### config.mk
export PLATFORM = ihp-sg13g2
export DESIGN_NAME = sensor_fault_monitor
export DESIGN_NICKNAME = d
export VERILOG_FILES = /design/src/rtl/sensor_fault_monitor.sv
export SDC_FILE = /design/constraint.sdc
export NUM_CORES = 1
export LEC_CHECK = 0
export ABC_CLOCK_PERIOD_IN_PS = 1230
export BUFFER_PORTS_ARGS = -buffer_cell sg13g2_buf_2
export CELL_PAD_IN_SITES_DETAIL_PLACEMENT = 1
export CELL_PAD_IN_SITES_GLOBAL_PLACEMENT = 1
export CORE_ASPECT_RATIO = 0.9
export CORE_UTILIZATION = 40
export CTS_BUF_LIST = sg13g2_buf_8
export DETAILED_ROUTE_END_ITERATION = 10
export PLACE_DENSITY_LB_ADDON = 0.1
export SETUP_SLACK_MARGIN = 0.5
export SYNTH_ARGS = -nofsm -noshare
export SYNTH_HDL_FRONTEND = slang
export SYNTH_SLANG_ARGS = --single-unit
### constraint.sdc
create_clock -name clk -period 1.23 [get_ports clk]
set_clock_uncertainty 0.1 [all_clocks]
set_input_delay 0.0615 -clock clk [delete_from_list [all_inputs] [get_ports clk]]
set_output_delay 0.0615 -clock clk [all_outputs]
set_load 0.1 [all_outputs]
### src/rtl/sensor_fault_monitor.sv
// Periodic 4-bit sensor fault sampler with debounce and latched alarm.
// Optional cause capture: define SENSOR_FAULT_MONITOR_CAUSE_EN.
module sensor_fault_monitor #(
    parameter int PERIOD   = 4,
    parameter int DEBOUNCE = 3
) (
    input  logic       clk,
    input  logic       rst,
    input  logic       enable,
    input  logic [3:0] sensors,
    input  logic       ack,
    output logic       sample_strobe,
    output logic       alarm,
    output logic [3:0] fault_count,
    output logic [2:0] cause
);

    typedef enum logic [1:0] {
        S_IDLE,
        S_WAIT,
        S_EVAL,
        S_ALARM
    } state_t;

    localparam logic [7:0] PLAST = 8'(PERIOD - 1);
    localparam logic [3:0] DLAST = 4'(DEBOUNCE - 1);

    state_t     state_q, state_d;
    logic [7:0] pcnt_q, pcnt_d;
    logic [3:0] hcnt_q, hcnt_d;
    logic [3:0] samp_q, samp_d;
    logic [3:0] fcnt_q, fcnt_d;
    logic       fault;
    logic       raise;
    logic       leave;

    assign fault = samp_q[0] | (samp_q[1] & (samp_q[2] | samp_q[3]));

    always_comb begin
        state_d = state_q;
        pcnt_d  = pcnt_q;
        hcnt_d  = hcnt_q;
        samp_d  = samp_q;
        fcnt_d  = fcnt_q;
        raise   = 1'b0;
        leave   = 1'b0;
        unique case (state_q)
            S_IDLE: begin
                pcnt_d = '0;
                hcnt_d = '0;
                samp_d = '0;
                if (enable) state_d = S_WAIT;
            end
            S_WAIT: begin
                if (!enable) begin
                    state_d = S_IDLE;
                    pcnt_d  = '0;
                    hcnt_d  = '0;
                end else if (pcnt_q == PLAST) begin
                    samp_d  = sensors;
                    pcnt_d  = '0;
                    state_d = S_EVAL;
                end else begin
                    pcnt_d = pcnt_q + 8'd1;
                end
            end
            S_EVAL: begin
                if (!enable) begin
                    state_d = S_IDLE;
                    hcnt_d  = '0;
                end else if (!fault) begin
                    hcnt_d  = '0;
                    state_d = S_WAIT;
                end else if (hcnt_q == DLAST) begin
                    hcnt_d  = '0;
                    state_d = S_ALARM;
                    raise   = 1'b1;
                    if (fcnt_q != 4'hF) fcnt_d = fcnt_q + 4'd1;
                end else begin
                    hcnt_d  = hcnt_q + 4'd1;
                    state_d = S_WAIT;
                end
            end
            S_ALARM: begin
                // Disabling never drops a pending alarm; only ack leaves.
                if (ack) begin
                    leave   = 1'b1;
                    pcnt_d  = '0;
                    hcnt_d  = '0;
                    state_d = enable ? S_WAIT : S_IDLE;
                end
            end
            default: state_d = S_IDLE;
        endcase
    end

    always_ff @(posedge clk) begin
        if (rst) begin
            state_q <= S_IDLE;
            pcnt_q  <= '0;
            hcnt_q  <= '0;
            samp_q  <= '0;
            fcnt_q  <= '0;
        end else begin
            state_q <= state_d;
            pcnt_q  <= pcnt_d;
            hcnt_q  <= hcnt_d;
            samp_q  <= samp_d;
            fcnt_q  <= fcnt_d;
        end
    end

    assign sample_strobe = (state_q == S_WAIT) && (pcnt_q == PLAST);
    assign alarm         = (state_q == S_ALARM);
    assign fault_count   = fcnt_q;

`ifdef SENSOR_FAULT_MONITOR_CAUSE_EN
    logic [2:0] cause_q, cause_d;

    always_comb begin
        cause_d = cause_q;
        if (raise) begin
            cause_d = {samp_q[1] & samp_q[3], samp_q[1] & samp_q[2], samp_q[0]};
        end else if (leave) begin
            cause_d = '0;
        end
    end

    always_ff @(posedge clk) begin
        if (rst) cause_q <= '0;
        else     cause_q <= cause_d;
    end

    assign cause = cause_q;
`else
    logic unused_cause;
    assign unused_cause = raise | leave;
    assign cause        = 3'b000;
`endif

endmodule

### ihp-sg13g2_excerpts/config.mk
# From ihp-sg13g2/config.mk (excerpt)
# A value set with ?= is a default, which the design's own settings replace.
export DONT_USE_CELLS += \
sg13g2_lgcp_1 \
sg13g2_sighold \
sg13g2_slgcp_1 \
sg13g2_dfrbp_2
export IO_PLACER_V ?= Metal2
export IO_PLACER_H ?= Metal3
export MIN_ROUTING_LAYER    ?= Metal2
export MAX_ROUTING_LAYER    ?= Metal5
### ihp-sg13g2_excerpts/tech.lef
# From ihp-sg13g2/lef/sg13g2_tech.lef (excerpt)
LAYER Metal2
  TYPE ROUTING ;
  DIRECTION VERTICAL ;
  PITCH 0.48 ;
  WIDTH 0.20 ;
END Metal2
LAYER Metal3
  TYPE ROUTING ;
  DIRECTION HORIZONTAL ;
  PITCH 0.42 ;
  WIDTH 0.20 ;
END Metal3
LAYER Metal4
  TYPE ROUTING ;
  DIRECTION VERTICAL ;
  PITCH 0.48 ;
  WIDTH 0.20 ;
END Metal4
LAYER Metal5
  TYPE ROUTING ;
  DIRECTION HORIZONTAL ;
  PITCH 0.42 ;
  WIDTH 0.20 ;
END Metal5
# From ihp-sg13g2/lef/sg13g2_stdcell.lef (excerpt)
SITE CoreSite
  CLASS CORE ;
  SIZE 0.48 BY 3.78 ;
END CoreSite
### ihp-sg13g2_excerpts/setRC.tcl
# From ihp-sg13g2/setRC.tcl (excerpt)
# kohm/um and pF/um, for estimates until the routed wires are extracted.
set_layer_rc -layer Metal2 -resistance 2.53519E-03 -capacitance 1.69121E-04
set_layer_rc -layer Metal3 -resistance 1.54329E-03 -capacitance 1.82832E-04
set_layer_rc -layer Metal4 -resistance 6.31424E-04 -capacitance 1.66454E-04
set_layer_rc -layer Metal5 -resistance 6.84051E-04 -capacitance 8.57431E-05
set_wire_rc -signal -resistance 2.07259E-03 -capacitance 1.73072E-04
set_wire_rc -clock -resistance 2.48603E-03 -capacitance 1.44812E-04
### ihp-sg13g2_excerpts/cells.lib
/* An excerpt, not the whole library; the values are those that the flow read. It holds, for a
   selection of cell families, the type with the most instances after synthesis (run 1). It also
   covers part of the worst setup path after synthesis (run 1). Some of that path's arcs have their
   delay table, with only the index points near the path's slews and loads. Further tables are
   examples, with their first few index points only. Other cells, attributes and tables are omitted.
   */
/* ihp-sg13g2/lib/sg13g2_stdcell_typ_1p20V_25C.lib */
library (sg13g2_stdcell_typ_1p20V_25C) {
  delay_model : table_lookup;
  capacitive_load_unit (1,pf);
  leakage_power_unit : "1pW";
  time_unit : "1ns";
  voltage_unit : "1V";
  input_threshold_pct_fall : 50;
  input_threshold_pct_rise : 50;
  nom_temperature : 25;
  nom_voltage : 1.2;
  output_threshold_pct_fall : 50;
  output_threshold_pct_rise : 50;
  slew_lower_threshold_pct_fall : 20;
  slew_lower_threshold_pct_rise : 20;
  slew_upper_threshold_pct_fall : 80;
  slew_upper_threshold_pct_rise : 80;
  operating_conditions (sg13g2_stdcell_typ_1p20V_25C) {
    process : 1;
    temperature : 25;
    voltage : 1.2;
  }
  lu_table_template (TIMING_DELAY_7x7ds1) {
    variable_1 : input_net_transition;
    variable_2 : total_output_net_capacitance;
  }
  power_lut_template (passive_POWER_7x1ds1) {
    variable_1 : input_transition_time;
  }
  cell (sg13g2_a21oi_1) {
    area : 9.072;
    cell_leakage_power : 114.477;
    pin (Y) {
      direction : "output";
      function : "!((A1*A2)+B1)";
      max_capacitance : 0.3;
    }
    pin (A1) {
      direction : "input";
      capacitance : 0.00301392;
    }
    pin (A2) {
      direction : "input";
      capacitance : 0.00304949;
    }
    pin (B1) {
      direction : "input";
      capacitance : 0.00287829;
    }
  }
  cell (sg13g2_dfrbpq_1) {
    area : 48.9888;
    cell_leakage_power : 510.516;
    pin (Q) {
      direction : "output";
      function : "IQ";
      max_capacitance : 0.3;
      timing () {
        related_pin : "CLK";
        timing_sense : non_unate;
        timing_type : rising_edge;
        cell_fall (TIMING_DELAY_7x7ds1) {
          index_1 ("0.0186, 0.0966");
          index_2 ("0.001, 0.0234, 0.039");
          values ( \
            "0.154285, 0.209118, 0.243731", \
            "0.191894, 0.246853, 0.281603" \
          );
        }
      }
    }
    pin (CLK) {
      direction : "input";
      capacitance : 0.00276968;
      internal_power () {
        rise_power (passive_POWER_7x1ds1) {
          index_1 ("0.0186, 0.0966");
          values ( \
            "0.0110468, 0.0106605" \
          );
        }
      }
    }
    pin (D) {
      direction : "input";
      capacitance : 0.00141962;
    }
    pin (RESET_B) {
      direction : "input";
      capacitance : 0.00508666;
    }
    ff (IQ,IQN) {
      clear : "RESET_B'";
      clocked_on : "CLK";
      next_state : "D";
    }
  }
  cell (sg13g2_inv_1) {
    area : 5.4432;
    cell_leakage_power : 63.0032;
    pin (Y) {
      direction : "output";
      function : "!(A)";
      max_capacitance : 0.3;
    }
    pin (A) {
      direction : "input";
      capacitance : 0.00286745;
    }
  }
  cell (sg13g2_nand2_1) {
    area : 7.2576;
    cell_leakage_power : 81.2456;
    pin (Y) {
      direction : "output";
      function : "!(A*B)";
      max_capacitance : 0.3;
    }
    pin (A) {
      direction : "input";
      capacitance : 0.00288593;
    }
    pin (B) {
      direction : "input";
      capacitance : 0.00297812;
    }
  }
  cell (sg13g2_nand3_1) {
    area : 9.072;
    pin (Y) {
      direction : "output";
      function : "!(A*B*C)";
      max_capacitance : 0.3;
      timing () {
        related_pin : "A";
        timing_sense : negative_unate;
        timing_type : combinational;
        cell_fall (TIMING_DELAY_7x7ds1) {
          index_1 ("0.0966, 0.174");
          index_2 ("0.001, 0.0234");
          values ( \
            "0.0694206, 0.217081", \
            "0.0856332, 0.252329" \
          );
        }
      }
    }
    pin (A) {
      direction : "input";
      capacitance : 0.00287977;
    }
    pin (B) {
      direction : "input";
      capacitance : 0.00300949;
    }
    pin (C) {
      direction : "input";
      capacitance : 0.00297917;
    }
  }
  cell (sg13g2_nor3_1) {
    area : 9.072;
    pin (Y) {
      direction : "output";
      function : "!(A+B+C)";
      max_capacitance : 0.3;
      timing () {
        related_pin : "C";
        timing_sense : negative_unate;
        timing_type : combinational;
        cell_rise (TIMING_DELAY_7x7ds1) {
          index_1 ("0.0966, 0.174, 0.3294");
          index_2 ("0.039, 0.0648, 0.108");
          values ( \
            "0.42247, 0.648649, 1.02742", \
            "0.452484, 0.678887, 1.0568", \
            "0.516709, 0.74326, 1.12112" \
          );
        }
      }
    }
    pin (A) {
      direction : "input";
      capacitance : 0.00301098;
    }
    pin (B) {
      direction : "input";
      capacitance : 0.00302226;
    }
    pin (C) {
      direction : "input";
      capacitance : 0.00289876;
    }
  }
  cell (sg13g2_nor4_2) {
    area : 21.7728;
    pin (Y) {
      direction : "output";
      function : "!(A+B+C+D)";
      max_capacitance : 0.6;
      timing () {
        related_pin : "B";
        timing_sense : negative_unate;
        timing_type : combinational;
        cell_rise (TIMING_DELAY_7x7ds1) {
          index_1 ("0.0186, 0.0966, 0.174");
          index_2 ("0.001, 0.0468, 0.078");
          values ( \
            "0.106402, 0.381209, 0.565723", \
            "0.131772, 0.407908, 0.592791", \
            "0.148284, 0.429142, 0.614416" \
          );
        }
      }
    }
    pin (A) {
      direction : "input";
      capacitance : 0.00575888;
    }
    pin (B) {
      direction : "input";
      capacitance : 0.00571716;
    }
    pin (C) {
      direction : "input";
      capacitance : 0.00567206;
    }
    pin (D) {
      direction : "input";
      capacitance : 0.00553397;
    }
  }
  cell (sg13g2_o21ai_1) {
    area : 9.072;
    cell_leakage_power : 126.64;
    pin (Y) {
      direction : "output";
      function : "!((A1+A2)*B1)";
      max_capacitance : 0.3;
    }
    pin (A1) {
      direction : "input";
      capacitance : 0.00337155;
    }
    pin (A2) {
      direction : "input";
      capacitance : 0.0033406;
    }
    pin (B1) {
      direction : "input";
      capacitance : 0.00320963;
    }
  }
}
# After elaboration in Yosys (flattened, before gate mapping)
# Cells that the tools add are included.
[word_totals]
reg_bits = 22
latchBits = 0
mem_bits_rw = 0
rom_bits = 0
inputBits = 8
out_inout_bits = 9
word_cells = 54
memories = 0
[classes]
addsub = 3
multipliers = 0
div = 0
magnitude_cmp = 0
n_eq_ne = 12
shift = 0
mux = 22
bitwise = 3
n_reduce_logical = 9
[ops]
columns = ["cell", "count"]
rows = [
  ["4-bit 2-to-1 mux", 7],
  ["8-bit 2-to-1 mux", 3],
  ["8-bit one-hot mux with 3 select lines", 1],
  ["4-bit one-hot mux with 4 select lines", 1],
  ["2-bit 2-to-1 mux", 7],
  ["4-bit by 1-bit adder with 4-bit output (second input constant)", 2],
  ["8-bit by 1-bit adder with 8-bit output (second input constant)", 1],
  ["8-bit by 2-bit == test with 1-bit output (second input constant)", 1],
  ["2-bit != test (second input constant)", 4],
  ["2-bit one-hot mux with 4 select lines", 1],
  ["4-bit one-hot mux with 2 select lines", 1],
  ["3-bit AND reduction", 2],
  ["5-bit AND reduction", 1],
  ["2-bit == test (second input constant)", 2],
  ["4-bit by 2-bit == test with 1-bit output (second input constant)", 1],
  ["4-bit != test (second input constant)", 1],
  ["2-bit AND reduction", 2],
  ["3-bit by 2-bit != test with 1-bit output (second input constant)", 1],
  ["3-bit nonzero test", 1],
  ["2-bit by 1-bit == test with 1-bit output (second input constant)", 1],
  ["2-bit zero test", 1],
  ["2-bit by 1-bit != test with 1-bit output (second input constant)", 1],
  ["1-bit bitwise OR", 2],
  ["2-bit nonzero test", 1],
  ["other kinds (3)", 3],
]

# Depth between registers and ports, before layout
# Gate-level depths: netlist (run 1).
[depth]
depth_word = 6
mapped_depth = 5
ltp_nobuf = 4

# Worst setup path after synthesis (run 1)
# No wires, ideal clock.
[synth_path]
path_type = "register to output"
start = "register pcnt_q[2]"
end = "output port sample_strobe"
arrival_time_ns = 1.486
required_time_ns = 1.069
slack_ns = -0.417
path_stages_with_launch = 4
path_buffers = 0
path_cell_list = "dfrbpq_1 nor4_2 nand3_1 nor3_1"
[synth_via]
elab_chain_len = 2
[synth_rtl]
columns = ["item", "line", "source"]
rows = [
  ["from (decl)", "29", "logic [7:0] pcnt_q, pcnt_d;"],
  ["from (signal assigned)", "106", "pcnt_q <= pcnt_d;"],
  ["8-bit by 2-bit == test with 1-bit output", "113", "assign sample_strobe = (state_q == S_WAIT) && (pcnt_q == PLAST);"],
  ["1-bit logical AND", "113", ""],
  ["to (decl)", "12", "output logic sample_strobe,"],
]
# No other way between the ends.

# Worst setup path after layout (run 1)
[layout_path]
start = "register pcnt_q[2]"
end = "register state_q[0]"
[layout_via]
elab_chain_len = 3
[layout_rtl]
columns = ["item", "line", "source"]
rows = [
  ["8-bit by 2-bit == test with 1-bit output", "59", "end else if (pcnt_q == PLAST) begin"],
  ["3-bit by 2-bit != test with 1-bit output (no line)", "--", ""],
  ["3-bit AND reduction (no line)", "--", ""],
  ["to (signal assigned)", "105", "state_q <= state_d;"],
  ["to (decl)", "28", "state_t state_q, state_d;"],
]
# No other way between the ends.
# A chain may end at the register's enable or synchronous reset.

# Use of the excerpt's cells after synthesis (run 1)
[synth_cell_usage]
columns = ["cell_type", "count", "total_area_um2"]
rows = [
  ["dfrbpq_1", 22, 1077.8],
  ["a21oi_1", 19, 172.4],
  ["o21ai_1", 17, 154.2],
  ["nand2_1", 14, 101.6],
  ["nand3_1", 12, 108.9],
  ["inv_1", 11, 59.9],
  ["nor3_1", 4, 36.3],
  ["nor4_2", 1, 21.8],
  ["types not in the excerpt (19)", 50, 529.8],
  ["all cells", 150, 2262.6],
]

# Worst setup path after synthesis (run 1), arc by arc
# No wires, ideal clock.
[synth_launch]
path_type = "register to output"
launch_clk_at_ns = 0.0000
[synth_arcs]
columns = ["cell_type", "pins", "edges", "in_slew_ns", "fanout", "output_load_pF", "arc_delay_ns", "t_out_ns"]
rows = [
  ["dfrbpq_1", "CLK->Q", "rise->fall", 0.0000, 6, 0.0198, 0.1914, 0.1914],
  ["nor4_2", "B->Y", "fall->rise", 0.0685, 3, 0.0086, 0.1681, 0.3595],
  ["nand3_1", "A->Y", "rise->fall", 0.1369, 4, 0.0118, 0.1542, 0.5136],
  ["nor3_1", "C->Y", "fall->rise", 0.1349, 1, 0.1000, 0.9719, 1.4855],
]
[synth_path_end]
arrival_time_ns = 1.4855
required_time_ns = 1.0685
slack_ns = -0.4170

==> out/results.ini, run 1 <==
[worst_setup_path]
path_class=reg2reg
cp_max_fo=4
cp_cell_sequence=nor4_2 > nand3_1 > buf_1 > buf_8 > o21ai_1 > a21oi_1
cp_slowest_cell=dfrbpq_2
cp.arrival_ns=1.04
startpoint_type=register
required_ns=1.15
end_kind=register
max_stage_delay_ns=0.20

[logic_synthesis]
yosys.area.top_type_share_pct=47.6
postSynthCellCount=150
yosys.area.top_type=dfrbpq_1
synth_area_um2=2260
ys_ff_latch=22
synthTopCellsByArea=dfrbpq_1 48%, a21oi_1 7.6%, o21ai_1 6.8%
yosysWarningCount=1
yosysSeqAreaShare_pct=47.6
synth_cell_types=27
avgSynthCellArea_um2=15.1

[pwr]
power.internal_mw=1.32
power.share.clock_pct=32.0
p_leak_nw=123
power_switching_mw=0.277
p_seq_share_pct=61.5
switching_share_pct=17.4
vdd_drop_max_mv=3.77
comb_power_share_pct=6.5
power-per-cell-area_nw_per_um2=493

[placed_design]
post_dp_cell_area_um2=2580
dpl_worst_slack_ns=0.153
dp_cells=186
place.gp.congestion=0.467
dp_hpwl_um=3470
portBuffers=13

[die]
die_w_um=114
ios=17
dieArea_um2=12200
fp.coreArea_um2=5360
rows=18
tap_cells=0
initial_utilization_pct=42.2
chipHeight_um=106

[global_route]
grt_overflow=0
grt_max_degree=9
grt_pass1_vias=1349
grt_use_total_pct=6.85
antenna_found_initial=0
grt_pass1_wl_um=8900

[cells_and_area]
final_cell_mix=25 x buf_1, 22 x tiehi, 17 x o21ai_1
syn2layout_area_growth_pct=43.3
diodes=0
layoutNonFillerInstCount=230
post-route-cell-area_um2=3240
drive_above_1_share_pct=31.3
layout_commonest_cell=buf_1
nets=237

[drt]
dr_wl_metal4_um=381
route.metal3.wl_um=2220
highest_layer=Metal4
post_drt_wl_per_cell_um=26.0
drt_iter0_drc=156
via_per_inst=6.12
vias=1407
wl_um=5980
first_pass_iters=4
wl_metal2_um=3390
drc=0
ant_nets=0

[sta]
hold_violations=0
drv_fanout=0
rsz0062_at_grt=yes
setup_viol=0
relSlewSlack_pct=92.6
setup_tns_ns=0
setup_ws_ns=0.111
worst_pin_slew_ns=0.186
fin_crit_sh_pct=91.0
clock.fmax_ghz=0.894
slew_violations=0
timing.final.crit_period_ns=1.12

[cts]
clockBufferDepth=2
cts_root_buffer=buf_8
numCtsBuffers=5
clock_sinks=22
cts.reportedPaths.clkPinSlew_ns=0.03
cts_tree=done
htree_levels=2
clock_latency_ns=0.14

[run_status]
status=complete, no violations

[min_path]
hold_path_class=in2reg

[flow_run]
maxCapViolCount=0

==> cells in the mapped netlist, drive strengths merged <==
| library cell | instances |
|---|---|
| a21o | 2 |
| a21oi | 20 |
| a221oi | 2 |
| and2 | 4 |
| and3 | 4 |
| and4 | 4 |
| buf | 6 |
| dfrbpq | 22 |
| inv | 11 |
| nand2 | 14 |
| nand3 | 12 |
| nand3b | 3 |
| nand4 | 4 |
| nor2 | 10 |
| nor2b | 1 |
| nor3 | 4 |
| nor4 | 1 |
| o21ai | 17 |
| or2 | 1 |
| or3 | 4 |
| or4 | 1 |
| tiehi | 1 |
| tielo | 1 |
| xnor2 | 1 |
==> stage by stage <==
| stage | hold slack [ns] | util [%] | total power, mW |
|---|---|---|---|
| after detailed placement | 0.134 | 48.2 | 1.06 |
| final | 0.0399 | 60.5 | 1.60 |
| after global routing | 0.0722 | 60.5 | 1.63 |
| after global placement | 0.126 | 48.2 | 1.06 |
| after CTS | 0.00519 | 57.8 | 1.59 |
| after floorplan | 0.0603 | - | 1.04 |
==> path summary, 6_finish.rpt <==
path              slack, ns    endpoint  cells past startpoint       start
setup / recovery       0.11  state_q[0]                      6   pcnt_q[2]
hold / removal         0.04   samp_q[2]                      3  sensors[2]
setup reg to reg       0.11  state_q[0]                      6   pcnt_q[2]
hold reg to reg        0.20   samp_q[0]                      2   samp_q[0]
==> routing by layer <==
metal	vias up	track usage, %
Metal5	-	0
Metal4	0	0.358
Metal3	58	8.90
Metal2	667	19.5
Metal1	682	-
==> worst max-delay path, delay by kind of cell, from the launching register on <==
kind	cells	cell delay (ns)
AOI/OAI and AO/OA	2	0.18
buffers and inverters	2	0.20
and+or+nand+nor	2	0.30
DFF	1	0.20
==> cell type report <==
class / count / area (um2)
fill: 381 / 2110
tie: 25 / 181
inverter: 11 / 61.7
clock buffer: 5 / 118
timing repair buffer: 55 / 601
multi-input combinational: 109 / 1160
clock inverter: 3 / 16.3
sequential: 22 / 1100
==> cell families after synthesis <==
family	count (synthesis)	synth area share, %
AO/OA/AOI/OAI	41	17.5
XOR/XNOR	1	0.642
buffers and inverters	17	4.65
flip-flops	22	47.6
other	2	0.642
AND/OR/NAND/NOR	67	28.9
==> flip-flops by register name (all words and copies together) (netlist names) <==
signal / cells
fault_count: 4
state_q: 2
pcnt_q: 8
hcnt_q: 4
samp_q: 4
==> what timing repair did <==
| item | CTS | global route |
|---|---|---|
| setup buffers | 24 | 8 |
| pin swaps | 25 | 15 |
| setup endpoints to repair | 27 | 27 |
| endpoints found under the hold margin | 6 | 0 |
| hold buffers | 4 | 0 |
| resized for setup | 28 | 16 |
==> power groups by stage <==
stage / clock network [mW] / registers [mW] / logic, mW
finish: 0.511 / 0.982 / 0.104
global route: 0.539 / 0.982 / 0.113
CTS: 0.519 / 0.981 / 0.0904
detailed placement: 0 / 0.991 / 0.0699
global placement: 0 / 0.990 / 0.0689
floorplan: 0 / 0.989 / 0.0547
(Power assumes the default switching activity.)
==> run 2, diff against run 1 <==
- ABC_AREA: not set -> 1
==> run 2 against run 1 <==
Against the previous run: sequential power grew 0.7%; global-route usage is 0.37 points lower; utilization up 0.41 points; largest cell class unchanged; setup slack better by 0.095 ns; maximum frequency rose by 9.3%; non-clock buffer count increased by 2; largest power group unchanged; final cell count rose by 6.5%; area after synthesis grew 2.6%; sequential cell count did not move.
==> out/results.ini, run 2 <==
[worst_setup_path]
cp_max_fo=4  ; unchanged
end_kind=register
max_stage_delay_ns=0.19  ; about the same
cp.arrival_ns=0.94  ; -0.10 ns
cp-startpoint=pcnt_q[2]
r2r-end=state_q[1]
ff2ff_path_depth=8  ; +2
cp_slowest_cell=dfrbpq_2
worstReg2RegStart=pcnt_q[2]
setup.worst_path.end=state_q[1]
cp_common_cell=nand2_1
startpoint_type=register
reg2reg_slack_ns=0.21  ; +0.10 ns
path_class=reg2reg
cp_cell_sequence=nor2_2 > nand2_1 > nand2b_2 > nand2_1 > nand2_2 > nand2_1 > nand2_1 > nor2_1
required_ns=1.15  ; about the same

[placed_design]
dp_hpwl_um=3430  ; -0.96%
portBuffers=13  ; unchanged
post_dp_cell_area_um2=2610  ; +0.98%
place.gp.congestion=0.478  ; +2.4%

[die]
ios=17  ; unchanged
fp.coreArea_um2=5420  ; +1.2%
die_w_um=115  ; +0.88%
dieArea_um2=12400  ; +1.7%
rows=18  ; unchanged
initial_utilization_pct=42.8  ; +0.56 points
tap_cells=0  ; unchanged
chipHeight_um=107  ; +0.86%

[cts]
clock_sinks=22  ; unchanged
cts.reportedPaths.clkPinSlew_ns=0.03  ; about the same
numCtsBuffers=5  ; unchanged
clockBufferDepth=2  ; unchanged
cts_root_buffer=buf_8
htree_levels=2  ; unchanged
cts_tree=done
clock_latency_ns=0.15  ; about the same

[run_status]
status=complete, no violations

[sta]
fin_crit_sh_pct=83.2  ; -7.8 points
clock.fmax_ghz=0.977  ; +9.3%
setup_tns_ns=0  ; unchanged
hold_violations=0  ; unchanged
worst_pin_slew_ns=0.222  ; +0.0351 ns
setup_viol=0  ; unchanged
rsz0062_at_grt=yes
timing.final.crit_period_ns=1.02  ; -0.0955 ns
drv_fanout=0  ; unchanged
relSlewSlack_pct=91.2  ; -1.4 points
slew_violations=0  ; unchanged

[drt]
post_drt_wl_per_cell_um=22.5  ; -13%
drc=0  ; unchanged
drt_iter0_drc=41  ; -74%
wl_um=5520  ; -7.7%
via_per_inst=5.38  ; -12%
vias=1319  ; -6.3%
ant_nets=0  ; unchanged
first_pass_iters=4  ; unchanged

[global_route]
grt_use_total_pct=6.47  ; -0.37 points
grt_max_degree=9  ; unchanged
grt_overflow=0  ; unchanged
grt_pass1_vias=1389  ; +3.0%
antenna_found_initial=0  ; unchanged
grt_pass1_wl_um=8680  ; -2.4%

[cells_and_area]
largest_reg_flops=8  ; unchanged
post-route-util_pct=60.9  ; +0.41 points
syn2layout_area_growth_pct=42.4
final_cell_mix=34 x buf_1, 22 x nand2_2, 22 x tiehi
diodes=0  ; unchanged
nets=252  ; +6.3%
layout_commonest_cell=buf_1
post-route-cell-area_um2=3300  ; +1.9%
final-seq-area_um2=1110  ; +0.82%
multiInputGateArea_um2=1210  ; +4.4%
regMostFlops=pcnt_q
drive_above_1_share_pct=40.8  ; +9.5 points
n_fill_cell=381  ; unchanged

[pwr]
p_leak_nw=125  ; +1.5%
report.power.total_mw=1.64  ; +2.5%
vdd_drop_max_mv=3.07  ; -19%
power-per-cell-area_nw_per_um2=495  ; +0.57%

[logic_synthesis]
yosysWarningCount=1  ; unchanged
ys.flop_type=dfrbpq_1
yosys.area.top_type_share_pct=46.4  ; -1.2 points
synth_area_um2=2320  ; +2.6%
ys_ff_latch=22  ; unchanged
avgSynthCellArea_um2=14.3  ; -5.0%
synth_cell_types=26  ; -3.7%
yosys.area.top_type=dfrbpq_1
yosys-top-cells-count=25 x nand2_1, 22 x dfrbpq_1, 22 x nor2_1
yosysSeqAreaShare_pct=46.4  ; -1.2 points
yosysMostFrequentCell=nand2_1
synthTopCellsByArea=dfrbpq_1 46%, nand2_1 7.8%, a21oi_1 7.0%
postSynthCellCount=162  ; +8.0%

[min_path]
hold_path_class=in2reg
hold_start=sensors[2]

[flow_run]
maxCapViolCount=0  ; unchanged

==> run 2: layer usage <==
layer	wire length [um]	GRT usage, %	vias to the layer above
Metal3	2260	9.01	25
Metal4	88	0	0
Metal2	3170	18.5	612
Metal5	0	0	-
Metal1	-	-	682
==> run 2: cell families after synthesis <==
| kind of cell | share of synthesized area (%) |
|---|---|
| AND/OR/NAND/NOR | 32.0 |
| other | 0.625 |
| XOR/XNOR | 2.50 |
| buffers and inverters | 7.35 |
| flip-flops | 46.4 |
| AO/OA/AOI/OAI | 11.1 |
==> run 2: what timing repair did <==
item	4_1_cts	5_1_grt
endpoints found under the hold margin	4	0
endpoints found under the setup margin	27	25
hold buffers	1	0
pin swaps	23	18
setup buffers	30	9
gates resized for setup	47	9
==> run 2: stage by stage <==
step                      std cells  hold WS, ns  setup WS [ns]
after floorplan                 185       0.0142          0.235
after global placement          197        0.126          0.162
after detailed placement        197        0.132          0.129
after CTS                       236       0.0115          0.201
after global routing            245      0.00239          0.124
final                           245      0.00371          0.207
==> run 2: critical path: cells and delay by family (launching register included) <==
family           cells  cell delay, ns
DFF                  1            0.19
and+or+nand+nor      8            0.61
==> run 2: how the worst min path moves through the flow <==
stage                                end  slack (ns)  depth (start not counted)
after detailed placement       hcnt_q[2]        0.13                          2
after CTS                      samp_q[2]        0.01                          3
after floorplan                hcnt_q[1]        0.01                          1
final                          samp_q[2]       0.004                          3
after global placement    fault_count[1]        0.13                          2
after global routing           samp_q[2]       0.002                          3
==> run 2: where the power goes <==
group	switching [mW]	internal (mW)
registers	0.00810	0.981
logic	0.0904	0.0417
clock network	0.208	0.308
==> run 2: cell type report <==
cell class              instances  area share (%)
clock inverters                 3           0.494
repair buffers                 57            17.0
inverters                      15            3.08
multi-input cells             118            36.7
clock buffers                   5            3.57
tie cells                      25            5.49
flip-flops and latches         22            33.6
